### src/rtl/time_set_controller_pkg.sv
`default_nettype none
// ============================================================================
// Module   : clock_set_pkg
// Purpose  : Shared mode encoding, button indices and default timing constants
//            for the clock front-panel input stage.
// Revision : 1.0
// ============================================================================
package clock_set_pkg;

  typedef enum logic [1:0] {
    MODE_RUN      = 2'd0,
    MODE_SET_HOUR = 2'd1,
    MODE_SET_MIN  = 2'd2
  } mode_t;

  localparam logic [15:0] c_debounce_cycles_def = 16'd50000;
  localparam logic [23:0] c_repeat_delay_def    = 24'd5000000;
  localparam logic [23:0] c_repeat_period_def   = 24'd1500000;
  localparam logic [23:0] c_blink_half_def      = 24'd3000000;
  localparam logic [27:0] c_idle_timeout_def    = 28'd100000000;

  // Bit positions of the buttons in the conditioned press vector.
  localparam int c_btn_up    = 0;
  localparam int c_btn_down  = 1;
  localparam int c_btn_left  = 2;
  localparam int c_btn_right = 3;
  localparam int c_btn_ctr   = 4;
  localparam int c_num_btns  = 5;

endpackage
`default_nettype wire

### src/rtl/time_set_controller_button_conditioner.sv
`default_nettype none
// ============================================================================
// Module   : button_conditioner
// Purpose  : Synchronise, debounce and edge-detect one raw button, with an
//            optional hold-to-repeat press generator.
// Revision : 1.0
// ============================================================================
module button_conditioner
  import clock_set_pkg::*;
#(
  parameter logic [15:0] DEBOUNCE_CYCLES = c_debounce_cycles_def,
  parameter logic [23:0] REPEAT_DELAY    = c_repeat_delay_def,
  parameter logic [23:0] REPEAT_PERIOD   = c_repeat_period_def,
  parameter bit          REPEAT_EN       = 1'b0
) (
  input  logic clk,
  input  logic rst_n,
  input  logic i_raw,
  output logic o_press
);

  logic        r_sync1, r_sync2;
  logic        r_level, r_level_d;
  logic        r_press;
  logic [15:0] r_db_cnt;
  logic [23:0] r_rpt_cnt;
  logic        r_rpt_first;
  logic        w_rise, w_repeat;
  logic [23:0] w_rpt_limit;

  always_ff @(posedge clk or negedge rst_n) begin
    if (!rst_n) begin
      r_sync1 <= 1'b0;
      r_sync2 <= 1'b0;
    end else begin
      r_sync1 <= i_raw;
      r_sync2 <= r_sync1;
    end
  end

  // Level flips only after DEBOUNCE_CYCLES consecutive disagreeing samples.
  always_ff @(posedge clk or negedge rst_n) begin
    if (!rst_n) begin
      r_level  <= 1'b0;
      r_db_cnt <= '0;
    end else if (r_sync2 == r_level) begin
      r_db_cnt <= '0;
    end else if (r_db_cnt == DEBOUNCE_CYCLES - 16'd1) begin
      r_level  <= ~r_level;
      r_db_cnt <= '0;
    end else begin
      r_db_cnt <= r_db_cnt + 16'd1;
    end
  end

  assign w_rise      = r_level & ~r_level_d;
  assign w_rpt_limit = r_rpt_first ? REPEAT_DELAY : REPEAT_PERIOD;
  assign w_repeat    = REPEAT_EN && r_level && r_level_d &&
                       (r_rpt_cnt == w_rpt_limit - 24'd1);

  // Repeat timer restarts on the initial press; first interval is the delay.
  always_ff @(posedge clk or negedge rst_n) begin
    if (!rst_n) begin
      r_rpt_cnt   <= '0;
      r_rpt_first <= 1'b1;
    end else if (!REPEAT_EN || !r_level || w_rise) begin
      r_rpt_cnt   <= '0;
      r_rpt_first <= 1'b1;
    end else if (w_repeat) begin
      r_rpt_cnt   <= '0;
      r_rpt_first <= 1'b0;
    end else begin
      r_rpt_cnt   <= r_rpt_cnt + 24'd1;
    end
  end

  always_ff @(posedge clk or negedge rst_n) begin
    if (!rst_n) begin
      r_level_d <= 1'b0;
      r_press   <= 1'b0;
    end else begin
      r_level_d <= r_level;
      r_press   <= w_rise | w_repeat;
    end
  end

  assign o_press = r_press;

endmodule
`default_nettype wire

### src/rtl/time_set_controller.sv
`default_nettype none
// ============================================================================
// Module   : time_set_controller
// Purpose  : Clock front-panel stage: button conditioning, RUN/SET mode FSM,
//            step pulse generation, idle timeout and edit-field blink mask.
// Revision : 1.0
// ============================================================================
module time_set_controller
  import clock_set_pkg::*;
#(
  parameter logic [15:0] DEBOUNCE_CYCLES = c_debounce_cycles_def,
  parameter logic [23:0] REPEAT_DELAY    = c_repeat_delay_def,
  parameter logic [23:0] REPEAT_PERIOD   = c_repeat_period_def,
  parameter logic [23:0] BLINK_HALF      = c_blink_half_def,
  parameter logic [27:0] IDLE_TIMEOUT    = c_idle_timeout_def
) (
  input  logic       clk,
  input  logic       btn_reset,
  input  logic       io_btn_up,
  input  logic       io_btn_down,
  input  logic       io_btn_left,
  input  logic       io_btn_right,
  input  logic       io_btn_ctr,
  output logic [1:0] mode,
  output logic       tick_en,
  output logic       min_step,
  output logic       hour_step,
  output logic       step_dec,
  output logic [3:0] blank
);

  logic [c_num_btns-1:0] w_raw, w_press;
  mode_t                 r_mode, w_mode_next;
  logic                  r_min_step, r_hour_step, r_step_dec;
  logic                  w_min_step_n, w_hour_step_n, w_step_dec_n;
  logic [27:0]           r_idle_cnt;
  logic [23:0]           r_blink_cnt;
  logic                  r_phase;
  logic                  w_set_mode, w_timeout, w_mode_chg, w_any_press;
  logic                  w_ctr, w_lr, w_updn;

  assign w_raw = {io_btn_ctr, io_btn_right, io_btn_left, io_btn_down, io_btn_up};

  generate
    for (genvar gi = 0; gi < c_num_btns; gi++) begin : g_btn
      button_conditioner #(
        .DEBOUNCE_CYCLES (DEBOUNCE_CYCLES),
        .REPEAT_DELAY    (REPEAT_DELAY),
        .REPEAT_PERIOD   (REPEAT_PERIOD),
        .REPEAT_EN       (gi <= c_btn_down)
      ) u_cond (
        .clk     (clk),
        .rst_n   (btn_reset),
        .i_raw   (w_raw[gi]),
        .o_press (w_press[gi])
      );
    end
  endgenerate

  assign w_ctr       = w_press[c_btn_ctr];
  assign w_lr        = w_press[c_btn_left] | w_press[c_btn_right];
  assign w_updn      = w_press[c_btn_up] ^ w_press[c_btn_down];
  assign w_any_press = |w_press;
  assign w_set_mode  = (r_mode == MODE_SET_HOUR) || (r_mode == MODE_SET_MIN);
  // A press in the same cycle as the last idle count wins over the timeout.
  assign w_timeout   = w_set_mode && !w_any_press &&
                       (r_idle_cnt == IDLE_TIMEOUT - 28'd1);
  assign w_mode_chg  = (w_mode_next != r_mode);

  always_ff @(posedge clk or negedge btn_reset) begin
    if (!btn_reset) begin
      r_mode      <= MODE_RUN;
      r_min_step  <= 1'b0;
      r_hour_step <= 1'b0;
      r_step_dec  <= 1'b0;
    end else begin
      r_mode      <= w_mode_next;
      r_min_step  <= w_min_step_n;
      r_hour_step <= w_hour_step_n;
      r_step_dec  <= w_step_dec_n;
    end
  end

  always_comb begin
    w_mode_next   = r_mode;
    w_min_step_n  = 1'b0;
    w_hour_step_n = 1'b0;
    w_step_dec_n  = 1'b0;
    case (r_mode)
      MODE_RUN: begin
        if (w_ctr) w_mode_next = MODE_SET_HOUR;
      end
      MODE_SET_HOUR: begin
        if (w_ctr || w_lr) begin
          w_mode_next = MODE_SET_MIN;
        end else if (w_timeout) begin
          w_mode_next = MODE_RUN;
        end else if (w_updn) begin
          w_hour_step_n = 1'b1;
          w_step_dec_n  = w_press[c_btn_down];
        end
      end
      MODE_SET_MIN: begin
        if (w_ctr || w_timeout) begin
          w_mode_next = MODE_RUN;
        end else if (w_lr) begin
          w_mode_next = MODE_SET_HOUR;
        end else if (w_updn) begin
          w_min_step_n = 1'b1;
          w_step_dec_n = w_press[c_btn_down];
        end
      end
      default: w_mode_next = MODE_RUN;
    endcase
  end

  always_ff @(posedge clk or negedge btn_reset) begin
    if (!btn_reset) begin
      r_idle_cnt <= '0;
    end else if (!w_set_mode || w_mode_chg || w_any_press) begin
      r_idle_cnt <= '0;
    end else begin
      r_idle_cnt <= r_idle_cnt + 28'd1;
    end
  end

  // Field is forced visible on entry and on each step so edits are readable.
  always_ff @(posedge clk or negedge btn_reset) begin
    if (!btn_reset) begin
      r_blink_cnt <= '0;
      r_phase     <= 1'b0;
    end else if (!w_set_mode || w_mode_chg || w_min_step_n || w_hour_step_n) begin
      r_blink_cnt <= '0;
      r_phase     <= 1'b0;
    end else if (r_blink_cnt == BLINK_HALF - 24'd1) begin
      r_blink_cnt <= '0;
      r_phase     <= ~r_phase;
    end else begin
      r_blink_cnt <= r_blink_cnt + 24'd1;
    end
  end

  always_comb begin
    blank = 4'b0000;
    case (r_mode)
      MODE_SET_HOUR: blank[3:2] = {2{r_phase}};
      MODE_SET_MIN:  blank[1:0] = {2{r_phase}};
      default:       blank      = 4'b0000;
    endcase
  end

  assign mode      = r_mode;
  assign tick_en   = (r_mode == MODE_RUN);
  assign min_step  = r_min_step;
  assign hour_step = r_hour_step;
  assign step_dec  = r_step_dec;

endmodule
`default_nettype wire

### config.mk
export PLATFORM = ihp-sg13g2
export DESIGN_NAME = time_set_controller
export DESIGN_NICKNAME = d
export VERILOG_FILES = /design/src/rtl/time_set_controller_pkg.sv /design/src/rtl/time_set_controller_button_conditioner.sv /design/src/rtl/time_set_controller.sv
export SDC_FILE = /design/constraint.sdc
export NUM_CORES = 1
export LEC_CHECK = 0
export ABC_AREA = 1
export BUFFER_PORTS_ARGS = -buffer_cell sg13g2_buf_2
export CORE_ASPECT_RATIO = 0.6
export CORE_MARGIN = 25
export CORE_UTILIZATION = 42
export CTS_CLUSTER_SIZE = 6
export DETAILED_ROUTE_END_ITERATION = 8
export GPL_ROUTABILITY_DRIVEN = 1
export HOLD_SLACK_MARGIN = 0.15
export SLEW_MARGIN = 20
export SYNTH_ARGS = -nofsm -noshare
export SYNTH_HDL_FRONTEND = slang
export SYNTH_SLANG_ARGS = --single-unit
### constraint.sdc
create_clock -name clk -period 4.1 [get_ports clk]
set_input_delay 0.82 -clock clk [delete_from_list [all_inputs] [get_ports clk]]
set_output_delay 0.82 -clock clk [all_outputs]
set_load 0.01 [all_outputs]
======== Word level (Yosys, flattened, before mapping) ========
Index checks and enable logic that the tools add are counted.
word-level totals
  word-level logic and storage cells ...... 169
  latch bits .............................. 0
  bits in registers ....................... 213
  memory bits (writable) .................. 0
  memories kept ........................... 0
  bits in read-only memories .............. 0
  output and inout port bits .............. 10
cells by class
  shifts and indexed selects .............. 0
  add/subtract/negate cells ............... 11
  $mul .................................... 0
  bitwise gates (word level) .............. 25
  equal/unequal tests ..................... 17
  div/mod/pow operators ................... 0
  order comparisons ....................... 0
  reductions and logical operators ........ 29
  mux-type cells .......................... 46
operators by type and width
  kind                                                   count
  2-to-1 mux 16 bit                                      10
  2-to-1 mux 24 bit                                      6
  adder 16 x 1 -> 16 bit, second input constant          5
  equality test 16 bit, second input constant            5
  adder 24 x 1 -> 24 bit, second input constant          3
  equality test 24 bit                                   2
  subtractor 24 x 1 -> 24 bit, second input constant     2
  2-to-1 mux 23 bit                                      2
  adder 28 x 1 -> 28 bit, second input constant          1
  equality test 28 x 27 -> 1 bit, second input constant  1
  2-to-1 mux 28 bit                                      1
  equality test 24 x 22 -> 1 bit, second input constant  1
  2-to-1 mux 1 bit                                       18
  inverter 1 bit                                         16
  2-to-1 mux 2 bit                                       7
  AND reduction 2 bit                                    5
  logical OR 1 bit                                       9
  logical AND 1 bit                                      6
  one-hot mux 2 bit (3 select lines)                     1
  nonzero test 2 bit                                     3
  bitwise AND 1 bit                                      5
  equality test 1 bit                                    5
  OR reduction 5 bit                                     1
  logical NOT 1 bit                                      4
  other kinds (7)                                        9

======== Logic depth before layout (Yosys ltp) ========
Gate-level depths: netlist of run 1.
  word-level depth ........................ 12
  gate-level depth with buffers ........... 24
  gate-level depth less buffers ........... 24

======== Hierarchy ========
A second synthesis of run 1 with hierarchy kept.
second synthesis, totals
  cells, all modules ...................... 1058
  area, all modules ....................... 17438.2 sq um
modules (own cells, without submodules)
  module                                     instances  sequential area each (sq um)  area an instance (sq um)  cells each
  button_conditioner at g_btn[0].u_cond ...  2          2253.5                        3792.1                    236
  time_set_controller                        1          2841.4                        4971.4                    316
  button_conditioner at g_btn[2].u_cond ...  3          1028.8                        1627.5                    90

======== Worst setup path before layout of run 1 ========
Ideal clock, no wire load.
  kind .................................... register to register
  start point ............................. register g_btn[0].u_cond.r_rpt_cnt[0]
  end point ............................... register g_btn[0].u_cond.r_rpt_cnt[23]
  library setup time ...................... 0.119 ns
  arrival ................................. 1.572 ns
  path slack .............................. 2.409 ns
  stages on the path, launching flop included .. 13
  required time ........................... 3.981 ns
  path through ............................ dfrbpq_1 nand2_2 nor3_2 nand4_1 nor3_2 nand4_1 nor3_2 nand4_1 nor3_2 nand2_2 nor2_2 nor2_1 nor2_2
on the way
  longest elaborated chain between the ends .. 4
  elaborated cells on any way between the ends .. 5
RTL lines
  item                                                                            line                                          RTL
  start, declared                                                                 time_set_controller_button_conditioner.sv:26  logic [23:0] r_rpt_cnt;
  start signal, assigned                                                          time_set_controller_button_conditioner.sv:73  r_rpt_cnt <= r_rpt_cnt + 24'd1;
  parallel branches: the longest is 2 deep, another holds adder 24 x 1 -> 24 bit  -
  2-to-1 mux 24 bit *                                                             time_set_controller_button_conditioner.sv:69  end else if (w_repeat) begin
  2-to-1 mux 24 bit *                                                             time_set_controller_button_conditioner.sv:66  end else if (!REPEAT_EN || !r_level || w_rise) begin
Mark *: on every way between the ends.
A chain may end at the register's enable or synchronous reset.

======== Worst setup path in the final report of run 1 ========
  start point ............................. register r_idle_cnt[0]
  end point ............................... register r_idle_cnt[19]
on the way
  longest elaborated chain between the ends .. 9
  elaborated cells on any way between the ends .. 12
RTL lines
  item                                                  line                                                   RTL
  start, declared                                       time_set_controller.sv:36                              logic [27:0] r_idle_cnt;
  start signal, assigned                                time_set_controller.sv:123                             r_idle_cnt <= r_idle_cnt + 28'd1;
  equality test 28 x 27 -> 1 bit *                      time_set_controller.sv:67                              (r_idle_cnt == IDLE_TIMEOUT - 28'd1);
  logical AND 1 bit *                                   time_set_controller.sv:66                              assign w_timeout = w_set_mode && !w_any_press &&
  2-to-1 mux 2 bit or logical OR 1 bit (tied branches)  time_set_controller.sv:96, time_set_controller.sv:104
  2-to-1 mux 2 bit, on equally long branches            time_set_controller.sv:94, time_set_controller.sv:104
  one-hot mux 2 bit (3 select lines) *                  time_set_controller.sv:89                              case (r_mode)
  named net w_mode_next[0]                              time_set_controller.sv:33                              mode_t r_mode, w_mode_next;
  inequality test 2 bit *                               time_set_controller.sv:68                              assign w_mode_chg = (w_mode_next != r_mode);
  logical OR 1 bit * (2 in series)                      time_set_controller.sv:120                             end else if (!w_set_mode || w_mode_chg || w_any_press) begin
  2-to-1 mux 28 bit *                                   time_set_controller.sv:120
The timed path passes the listed nets; every way through them passes the cells marked *.

==> impl_metrics.yaml, run 1 <==
die:
  design.portCount: 17
  placeableCoreArea_mm2: 0.0406
  floorplan.die_area_mm2: 0.0650
  well_tap_count: 0
  initial_core_util: 0.429
  die-width_um: 313
  chipHeight_um: 208
  std_cell_rows: 41
detailed_routing:
  avgViaCountPerCell: 5.93
  routed-via-count: 7053
  wire_per_inst_um: 20.8
  final_antenna_net_count: 0
  drt_first_pass_iters: 4
  detail_route.drc_violations: 0
  drt_iter0_markers: 245
  routed_wirelength_um: 24800
flow_run:
  maxCapViolCount: 0
final_layout:
  num_antenna_cells: 0
  final_net_count: 1194
  layout_area_growth_over_synthesis_pct: 14.1
  drive_above_1_share: 0.0891
placement:
  gpl.final_weighted_congestion: 0.455
  port_buffers: 16
  dp_slack_ns: 1.97
  hpwlAfterDp_um: 18100
global_route:
  grt_max_degree: 9
  antenna_violations_before_repair: 0
  grt_pass1_wl_um: 41100
  grt_util_all_layers: 0.0507
  vias_in_the_first_global_route: 7421
  overflow: 0
timing:
  timing_hold_violations_final: 0
  max_fanout_violation_count: 0
  post-route-min-period_ns: 2.12
  finalSetupTns_ns: 0
  rsz0062_at_grt: "no"
  final-setup-viol-count: 0
  maxSlewHeadroom: 0.871
  finClkSkew_ns: 0.00863
  postLayoutSetupSlackWorst_ns: 1.98
  final_max_slew_viol_count: 0
  worst_pin_slew_ns: 0.323
  final_min_period_over_clock_period: 0.517
  max_fclk_mhz: 472
worst_setup_path:
  worst_ep_arrival_time_ns: 2.29
  worstSetupStartpointType: "flop"
  rr_startpoint: "r_idle_cnt[0]$_DFF_PN0_"
  rrSetupSlack_ns: 1.98
  cp_data_required_time_ns: 4.27
  rr_worst_depth: 14
  setup.worst_path.class: "flop to flop"
  endpoint_kind: "flop"
  destination_of_the_worst_register_to_register_timing_path: "r_idle_cnt[19]$_DFF_PN0_"
  worstPathMaxFanout: 7
clock_tree:
  postCtsSetupRepairBufs: 0
  insertion_delay_to_the_later_sink_of_the_worst_skew_pair_ns: 0.30
  cts.sinks: 213
  post_cts_hold_fix_bufs: 0
  tritoncts: "built"
  post_cts.resized_instances: 0
  clkSlewWorstSetupHoldPaths_ns: 0.02
  cts_max_level: 3
  cts-buffers-inserted: 45
  root_buffer: "sg13g2_buf_8"
  clock_path_buffers: 3
synthesis:
  yosysWarnings: 1
  ys_dominant_reg_cell: "sg13g2_dfrbpq_1"
  synth.ff_latch_count: 213
  synthDistinctLibCells: 26
  ys_seq_area_frac: 0.599
  syn_nets: 1095
  synthCells: 1088
  postSynthAreaPerCell_um2: 16.0
  syn-cell-area_mm2: 0.0174
worst_hold_path:
  min_path_type: "flop to flop"
  hold-path-endpoint: "g_btn[0].u_cond.r_sync2$_DFF_PN0_"
  hold_path.startpoint: "g_btn[0].u_cond.r_sync1$_DFF_PN0_"
  whs_path_depth: 0
power_and_ir_drop:
  power_frac_clock: 0.441
  lkg_pwr_uw: 1.41
  netSwitchingFraction: 0.141
  power_frac_comb: 0.010
  ir_worst_vdd_mv: 3.02
  intPower_uw: 4430
  switchingPower_uw: 729
  cellPowerDensity_mw_per_mm2: 260
  part_of_the_power_in_registers: 0.549
status:
  result_of_the_run: "completed"
[through the flow]
step / hold WS (ns) / total power [µW] / util / area [µm²] / instances
floorplan: 0.184 / 2870 / - / 17400 / 1088
global placement: 0.185 / 2910 / 0.439 / 17800 / 1140
detailed placement: 0.184 / 2910 / 0.439 / 17800 / 1140
CTS: 0.191 / 5180 / 0.489 / 19900 / 1190
global route: 0.198 / 5270 / 0.489 / 19900 / 1190
finish: 0.190 / 5160 / 0.489 / 19900 / 1190
[final cells by class]
class | count | area (µm²)
repair buffers | 62 | 479
fillers | 2269 | 20700
inverters | 184 | 1000
clock buffers | 50 | 2050
flip-flops and latches | 213 | 10400
multi-input cells | 681 | 5910
[sequential cells by signal (all words and copies together) (netlist names)]
name and cells:
g_btn.u_cond.r_db_cnt 80, mode 2, hour_step 1, r_phase 1
g_btn.u_cond.r_sync1 5, g_btn.u_cond.r_rpt_cnt 48, g_btn.u_cond.r_level 5, g_btn.u_cond.o_press 5
step_dec 1, g_btn.u_cond.r_sync2 5, g_btn.u_cond.r_rpt_first 2, g_btn.u_cond.r_level_d 5
min_step 1, r_idle_cnt 28, r_blink_cnt 24
[routing by layer]
layer,track usage,vias up,wire length (µm)
Metal1,-,3872,-
Metal2,0.104,3151,11900
Metal3,0.0986,30,12800
Metal4,0,0,94
Metal5,0,-,0
[worst max-delay path, cell delays in order, from the launching register on]
cell             delay, ns
sg13g2_dfrbpq_1       0.20
sg13g2_nand2_2        0.08
sg13g2_nor3_2         0.13
sg13g2_nand4_1        0.25
sg13g2_nor2_1         0.19
sg13g2_nand4_1        0.18
sg13g2_o21ai_1        0.08
sg13g2_nand2_1        0.08
sg13g2_and2_1         0.08
sg13g2_o21ai_1        0.13
sg13g2_nor2b_2        0.09
sg13g2_inv_1          0.11
sg13g2_buf_1          0.17
sg13g2_buf_1          0.17
sg13g2_nor3_1         0.06
[placed cells by master, fill, tap and decap left out, drive strengths merged, types with 12 or more instances in the layout]
cell    count
nor2b      19
buf       112
nand4      27
nor3      193
nor2      234
dfrbpq    213
nand3      18
nand2     125
nor4       20
inv       184
o21ai      12
[cells by family (layout without fill, tap and decap cells)]
kind of cell,after synthesis,in the layout,share of synthesized area
DFF,213,213,0.599
xor gates and xnor gates,6,6,0.00500
muxes,3,3,0.00312
buffers and inverters,194,296,0.0621
AOI/OAI and AO/OA,24,24,0.0126
and+or+nand+nor,648,648,0.318
[power groups by stage]
stage	clock network, µW	registers [µW]	logic, µW
2_1_floorplan	0	2850	12.3
3_3_place_gp	0	2850	52.4
3_5_place_dp	0	2850	52.2
4_1_cts	2300	2830	53.1
5_1_grt	2380	2830	59.0
6_report	2270	2830	51.4
[Yosys cell counts, types with 2 or more instances]
cell type / number / area, µm²
sg13g2_nor2_1: 226 / 1640
sg13g2_dfrbpq_1: 213 / 10400
sg13g2_inv_1: 184 / 1000
sg13g2_nor3_1: 175 / 1590
sg13g2_nand2_1: 118 / 856
sg13g2_nand4_1: 27 / 294
sg13g2_nor4_1: 19 / 207
sg13g2_nand3_1: 18 / 163
sg13g2_nor3_2: 18 / 294
sg13g2_nor2b_1: 13 / 118
sg13g2_o21ai_1: 12 / 109
sg13g2_a21oi_1: 11 / 99.8
sg13g2_nor2_2: 8 / 87.1
sg13g2_and2_1: 7 / 63.5
sg13g2_nand2_2: 7 / 76.2
sg13g2_buf_1: 6 / 43.5
sg13g2_nor2b_2: 6 / 76.2
sg13g2_xor2_1: 6 / 87.1
sg13g2_buf_2: 4 / 36.3
sg13g2_mux2_1: 3 / 54.4
sg13g2_and3_1: 2 / 25.4
[worst max path at each step]
stage / end / cells past startpoint / slack (ns) / startpoint
after floorplan: g_btn[0].u_cond.r_rpt_cnt[23]$_DFF_PN0_ / 12 / 2.41 / g_btn[0].u_cond.r_rpt_cnt[0]$_DFF_PN0_
after global placement: r_idle_cnt[19]$_DFF_PN0_ / 14 / 2.06 / r_idle_cnt[0]$_DFF_PN0_
after detailed placement: r_idle_cnt[19]$_DFF_PN0_ / 14 / 1.97 / r_idle_cnt[0]$_DFF_PN0_
after CTS: r_blink_cnt[10]$_DFF_PN0_ / 12 / 1.96 / r_idle_cnt[0]$_DFF_PN0_
after global routing: r_idle_cnt[19]$_DFF_PN0_ / 14 / 1.77 / r_idle_cnt[0]$_DFF_PN0_
final: r_idle_cnt[19]$_DFF_PN0_ / 14 / 1.98 / r_idle_cnt[0]$_DFF_PN0_
(Power assumes the default switching activity.)
==> inputs of run 2 (changes only) <==
Settings changed: ABC_AREA 1 to 0.
Clock period 4.1 ns to 2.2 ns, I/O delays scaled along.
==> run 2 against run 1 <==
Fmax increased by 30%. Via count decreased by 3.4%. Routed wire length increased by 3.0%. First-iteration DRC count unchanged. Setup slack got worse by 1.4 ns. Critical path type unchanged. Critical endpoint is now r_blink_cnt[12]$_DFF_PN0_. Largest power group unchanged. Highest routed layer unchanged.
==> impl_metrics.yaml, run 2 <==
status:
  result_of_the_run: "completed"
worst_setup_path:
  cp-startpoint: "r_idle_cnt[0]$_DFF_PN0_"
  setup.worst_path.class: "flop to flop"
  rr_startpoint: "r_idle_cnt[0]$_DFF_PN0_"
  rr_worst_depth: 6
  destination_of_the_worst_register_to_register_timing_path: "r_blink_cnt[12]$_DFF_PN0_"
  endpoint_kind: "flop"
  cp_data_required_time_ns: 2.37
  worstPathMaxFanout: 8
  rrSetupSlack_ns: 0.56
  worst_ep_arrival_time_ns: 1.81
  worstSetupStartpointType: "flop"
  crit_end: "r_blink_cnt[12]$_DFF_PN0_"
final_layout:
  layout_area_growth_over_synthesis_pct: 9.89
  layout.cells.most_common: "sg13g2_dfrbpq_1"
  fillCellCount: 2519
  multi_input_comb_area_mm2: 0.00761
  largest_registers: "g_btn.u_cond.r_db_cnt x80, g_btn.u_cond.r_rpt_cnt x48, r_idle_cnt x28"
  max_ffs_per_register: 80
  layout.area.seq_mm2: 0.0104
  drive_above_1_share: 0.0764
  num_antenna_cells: 0
  final_net_count: 1103
  regMostFlops: "g_btn.u_cond.r_db_cnt"
  layout.cells.most_common_list: "sg13g2_dfrbpq_1, sg13g2_nor2_1, sg13g2_xor2_1, sg13g2_nand2_1, sg13g2_xnor2_1"
synthesis:
  postSynthAreaPerCell_um2: 18.3
  ys_seq_area_frac: 0.550
  synthCells: 1034
  synth_top_area_share: 0.550
  syn-cell-area_mm2: 0.0190
  synth.ff_latch_count: 213
  synth.largest_area_cell: "sg13g2_dfrbpq_1"
  netlist_top_cells_count: "sg13g2_dfrbpq_1, sg13g2_nor2_1, sg13g2_xor2_1"
  ys_dominant_reg_cell: "sg13g2_dfrbpq_1"
  syn_nets: 1041
  yosys.cell_count.top_type: "sg13g2_dfrbpq_1"
  synthDistinctLibCells: 34
  synth_top_cells_by_area: "sg13g2_dfrbpq_1, sg13g2_xor2_1, sg13g2_nor2_1, sg13g2_xnor2_1, sg13g2_nand4_1"
  yosysWarnings: 1
clock_tree:
  insertion_delay_to_the_later_sink_of_the_worst_skew_pair_ns: 0.30
  cts-buffers-inserted: 45
  cts_max_level: 3
  tritoncts: "built"
  postCtsSetupRepairBufs: 0
  post_cts_hold_fix_bufs: 0
  post_cts.resized_instances: 0
  root_buffer: "sg13g2_buf_8"
  clkSlewWorstSetupHoldPaths_ns: 0.02
  clock_path_buffers: 3
  cts.sinks: 213
die:
  initial_core_util: 0.426
  floorplan.die_area_mm2: 0.0696
  chipHeight_um: 215
  std_cell_rows: 43
  well_tap_count: 0
  design.portCount: 17
  placeableCoreArea_mm2: 0.0445
  die-width_um: 324
detailed_routing:
  drt_iter0_markers: 245
  drt_first_pass_iters: 4
  wl_metal2_um: 12000
  wire_per_inst_um: 23.2
  routed-via-count: 6814
  avgViaCountPerCell: 6.20
  routed_wirelength_um: 25500
  detail_route.drc_violations: 0
  metal3_length_um: 13400
  final_antenna_net_count: 0
  routed-wl-metal4_um: 119
timing:
  final-setup-viol-count: 0
  rsz0062_at_grt: "no"
  max_fanout_violation_count: 0
  finalSetupTns_ns: 0
  max_fclk_mhz: 611
  post-route-min-period_ns: 1.64
  maxSlewHeadroom: 0.797
  final_max_slew_viol_count: 0
  final_min_period_over_clock_period: 0.743
  finClkSkew_ns: 0.00669
  timing_hold_violations_final: 0
  worst_pin_slew_ns: 0.508
placement:
  port_buffers: 16
  gpl.final_weighted_congestion: 0.444
  hpwlAfterDp_um: 18300
power_and_ir_drop:
  part_of_the_power_in_registers: 0.550
  cellPowerDensity_mw_per_mm2: 462
  ir_worst_vdd_mv: 5.35
  intPower_uw: 8260
  total_power_uw: 9630
  power_frac_comb: 0.011
  netSwitchingFraction: 0.141
  lkg_pwr_uw: 1.59
  switchingPower_uw: 1360
  power_frac_clock: 0.439
global_route:
  grt_pass1_wl_um: 42500
  antenna_violations_before_repair: 0
  grt_util_all_layers: 0.0487
  grt_max_degree: 9
  overflow: 0
  vias_in_the_first_global_route: 7300
worst_hold_path:
  min_path_type: "flop to flop"
flow_run:
  maxCapViolCount: 0
## run 2: cell count changes after synthesis, moves of 37 or more
cell,change
sg13g2_inv_1,-154
sg13g2_xnor2_1,+65
sg13g2_nor3_1,-154
sg13g2_nand4_1,+37
sg13g2_xor2_1,+101
## run 2: worst min path at each step
stage                     slack (ns)                         startpoint  cells after the start                           endpoint
after floorplan                 0.18  g_btn[0].u_cond.r_sync1$_DFF_PN0_                      0  g_btn[0].u_cond.r_sync2$_DFF_PN0_
after global placement          0.19  g_btn[1].u_cond.r_sync1$_DFF_PN0_                      0  g_btn[1].u_cond.r_sync2$_DFF_PN0_
after detailed placement        0.19  g_btn[1].u_cond.r_sync1$_DFF_PN0_                      0  g_btn[1].u_cond.r_sync2$_DFF_PN0_
after CTS                       0.19  g_btn[3].u_cond.r_sync1$_DFF_PN0_                      0  g_btn[3].u_cond.r_sync2$_DFF_PN0_
after global routing            0.19                        io_btn_left                      1  g_btn[2].u_cond.r_sync1$_DFF_PN0_
final                           0.19  g_btn[1].u_cond.r_sync1$_DFF_PN0_                      0  g_btn[1].u_cond.r_sync2$_DFF_PN0_
## run 2: layer usage
metal	track usage	vias to the layer above	share of wire
Metal3	0.0950	31	0.52
Metal2	0.0996	3060	0.47
Metal4	0	0	0.0047
Metal1	-	3723	-
Metal5	0	-	0
## run 2: layout make-up
type / instances / area share
Inverter: 30 / 0.00784
Multi-Input combinational cell: 733 / 0.365
Clock buffer: 50 / 0.0984
Sequential cell: 213 / 0.501
Timing Repair Buffer: 73 / 0.0276
## run 2: through the flow
| step | worst slack (ns) | instance area [µm²] | util | hold slack [ns] | cells |
|---|---|---|---|---|---|
| finish | 0.564 | 20800 | 0.469 | 0.190 | 1099 |
| CTS | 0.541 | 20800 | 0.469 | 0.191 | 1099 |
| floorplan | 0.987 | 19000 | - | 0.184 | 1034 |
| detailed placement | 0.558 | 18800 | 0.422 | 0.186 | 1049 |
| global placement | 0.624 | 18800 | 0.422 | 0.185 | 1049 |
| global route | 0.385 | 20800 | 0.469 | 0.186 | 1099 |
## run 2: power groups by stage
stage               logic, µW  clock network (µW)  registers, µW
finish                    104                4230           5290
global route              117                4430           5300
CTS                       107                4280           5290
detailed placement        106                   0           5330
global placement          105                   0           5330
floorplan                38.9                   0           5330
## run 2: worst max-delay path: stages (launching register included)
cell and delay, ns:
sg13g2_dfrbpq_1 0.22, sg13g2_nand4_1 0.32, sg13g2_or4_1 0.27, sg13g2_nor3_1 0.20
sg13g2_nand2b_1 0.22, sg13g2_buf_1 0.20, sg13g2_nor2_1 0.08
## run 2: cells by family (layout without fill, tap and decap cells)
logic type / count (synthesis) / after routing / synth area share
simple gates: 532 / 532 / 0.252
compound gates: 24 / 24 / 0.0129
mux: 5 / 5 / 0.00478
flops: 213 / 213 / 0.550
xor+xnor: 172 / 172 / 0.132
buf+inv: 88 / 153 / 0.0481
==> inputs of run 3 (changes only) <==
Clock period 2.2 ns to 1.6 ns, I/O delays scaled along.
==> run 3 against run 2 <==
Clock skew is 0.00054 ns lower. Setup slack got worse by 0.37 ns. Largest power group unchanged. Global-route usage is essentially flat. Critical path type unchanged. Via count increased by 0.15%.
==> impl_metrics.yaml, run 3 (synthesis results as in run 2) <==
status:
  result_of_the_run: "completed"
worst_hold_path:
  min_path_type: "flop to flop"
  hold_path.startpoint: "g_btn[1].u_cond.r_sync1$_DFF_PN0_"
placement:
  port_buffers: 16
  hpwlAfterDp_um: 18600
  gpl.final_weighted_congestion: 0.449
worst_setup_path:
  largest_stage_delay_on_the_critical_path_ns: 0.24
  cp_data_required_time_ns: 1.78
  rr_worst_depth: 6
  crit_slowest_cell: "sg13g2_nand4_1"
  worstPathMaxFanout: 7
  destination_of_the_worst_register_to_register_timing_path: "r_blink_cnt[22]$_DFF_PN0_"
  endpoint_kind: "flop"
  cp_cell_sequence: "and4_1 > nand4_1 > nor3_1 > nand2b_1 > buf_2 > nor2_1"
  worstSetupStartpointType: "flop"
  rrSetupSlack_ns: 0.19
  rr_startpoint: "r_idle_cnt[14]$_DFF_PN0_"
  crit_end: "r_blink_cnt[22]$_DFF_PN0_"
  worst_ep_arrival_time_ns: 1.58
  setup.worst_path.class: "flop to flop"
  cp-startpoint: "r_idle_cnt[14]$_DFF_PN0_"
global_route:
  grt_max_degree: 9
  grt_util_all_layers: 0.0489
  overflow: 0
  grt_pass1_wl_um: 42500
  antenna_violations_before_repair: 0
  vias_in_the_first_global_route: 7326
power_and_ir_drop:
  power_frac_clock: 0.438
  switchingPower_uw: 1860
  part_of_the_power_in_registers: 0.550
  power_frac_comb: 0.012
  lkg_pwr_uw: 1.58
  cellPowerDensity_mw_per_mm2: 628
  netSwitchingFraction: 0.141
  ir_worst_vdd_mv: 15.9
  intPower_uw: 11400
die:
  floorplan.die_area_mm2: 0.0696
  placeableCoreArea_mm2: 0.0445
  design.portCount: 17
  chipHeight_um: 215
  std_cell_rows: 43
  initial_core_util: 0.426
  well_tap_count: 0
  die-width_um: 324
clock_tree:
  clkSlewWorstSetupHoldPaths_ns: 0.02
  cts.sinks: 213
  insertion_delay_to_the_later_sink_of_the_worst_skew_pair_ns: 0.30
  cts-buffers-inserted: 45
  tritoncts: "built"
  root_buffer: "sg13g2_buf_8"
  post_cts.resized_instances: 0
  cts_max_level: 3
  clock_path_buffers: 3
detailed_routing:
  wire_per_inst_um: 23.0
  avgViaCountPerCell: 6.11
  routed-via-count: 6824
  drt_iter0_markers: 187
  routed_wirelength_um: 25700
  detail_route.drc_violations: 0
  drt_first_pass_iters: 4
  final_antenna_net_count: 0
final_layout:
  max_ffs_per_register: 80
  num_antenna_cells: 0
  final_net_count: 1120
  layout.cells.most_common_list: "sg13g2_dfrbpq_1, sg13g2_nor2_1, sg13g2_xor2_1, sg13g2_nand2_1, sg13g2_xnor2_1"
  layout_area_growth_over_synthesis_pct: 11.3
  final_core_utilization: 0.474
  drive_above_1_share: 0.0941
  layout.cells.most_common: "sg13g2_dfrbpq_1"
  regMostFlops: "g_btn.u_cond.r_db_cnt"
  largest_registers: "g_btn.u_cond.r_db_cnt x80, g_btn.u_cond.r_rpt_cnt x48, r_idle_cnt x28"
  fillCellCount: 2484
timing:
  final_max_slew_viol_count: 0
  max_fclk_mhz: 710
  finalSetupTns_ns: 0
  post-route-min-period_ns: 1.41
  final-setup-viol-count: 0
  maxSlewHeadroom: 0.871
  worst_pin_slew_ns: 0.322
  finClkSkew_ns: 0.00615
  final_min_period_over_clock_period: 0.881
  rsz0062_at_grt: "no"
  max_fanout_violation_count: 0
  timing_hold_violations_final: 0
flow_run:
  maxCapViolCount: 0
==> run 3: how the worst min path moves through the flow <==
| stage | endpoint | slack [ns] | cells past startpoint |
|---|---|---|---|
| final | g_btn[1].u_cond.r_sync2$_DFF_PN0_ | 0.19 | 0 |
| after global routing | g_btn[1].u_cond.r_sync2$_DFF_PN0_ | 0.19 | 0 |
| after CTS | g_btn[3].u_cond.r_sync2$_DFF_PN0_ | 0.19 | 0 |
| after detailed placement | g_btn[3].u_cond.r_sync2$_DFF_PN0_ | 0.19 | 0 |
| after global placement | g_btn[2].u_cond.r_sync2$_DFF_PN0_ | 0.19 | 0 |
| after floorplan | g_btn[0].u_cond.r_sync2$_DFF_PN0_ | 0.18 | 0 |
==> run 3: power groups by stage <==
stage | Sequential [µW] | Clock (µW) | Combinational, µW
floorplan | 7330 | 0 | 53.4
global placement | 7330 | 0 | 155
detailed placement | 7330 | 0 | 155
CTS | 7280 | 5880 | 164
global route | 7280 | 6080 | 179
finish | 7280 | 5800 | 159
==> run 3: area by class of cell <==
type,count,area [µm²],share of cell area
clock buffers,50,2050,0.0972
repair buffers,90,835,0.0396
flip-flops and latches,213,10400,0.495
inverters,30,163,0.00774
multi-input cells,733,7610,0.361
==> run 3: worst max-delay path: cells and delay by family, from the launching register on <==
family	cells	cell delay, ns
flip-flops	1	0.21
AND/OR/NAND/NOR	5	0.93
buffers and inverters	1	0.15
==> run 3: timing repair <==
item | 4_1_cts | 5_1_grt
hold buffers | 5 | 0
setup buffers | 0 | 1
endpoints found under the hold margin | 5 | 0
endpoints found under the setup margin | 0 | 8
==> run 3: per-layer routing <==
| layer | global-route usage | vias to the layer above | part of all wire | wire length [µm] |
|---|---|---|---|---|
| Metal1 | - | 3762 | - | - |
| Metal2 | 0.0982 | 3027 | 0.46 | 11900 |
| Metal5 | 0.000339 | - | 0.0030 | 78 |
| Metal4 | 0.000124 | 4 | 0.0048 | 122 |
| Metal3 | 0.0965 | 31 | 0.53 | 13600 |
==> run 3: through the flow <==
step                cells  setup WS [ns]  cell area (µm²)  power, µW  hold WS, ns
global placement     1060          0.168            19000       7490        0.186
floorplan            1034          0.387            19000       7380        0.184
finish               1116          0.191            21100      13200        0.190
detailed placement   1060          0.112            19000       7490        0.186
CTS                  1115         0.0620            21100      13300        0.192
global route         1116         0.0419            21100      13500        0.194
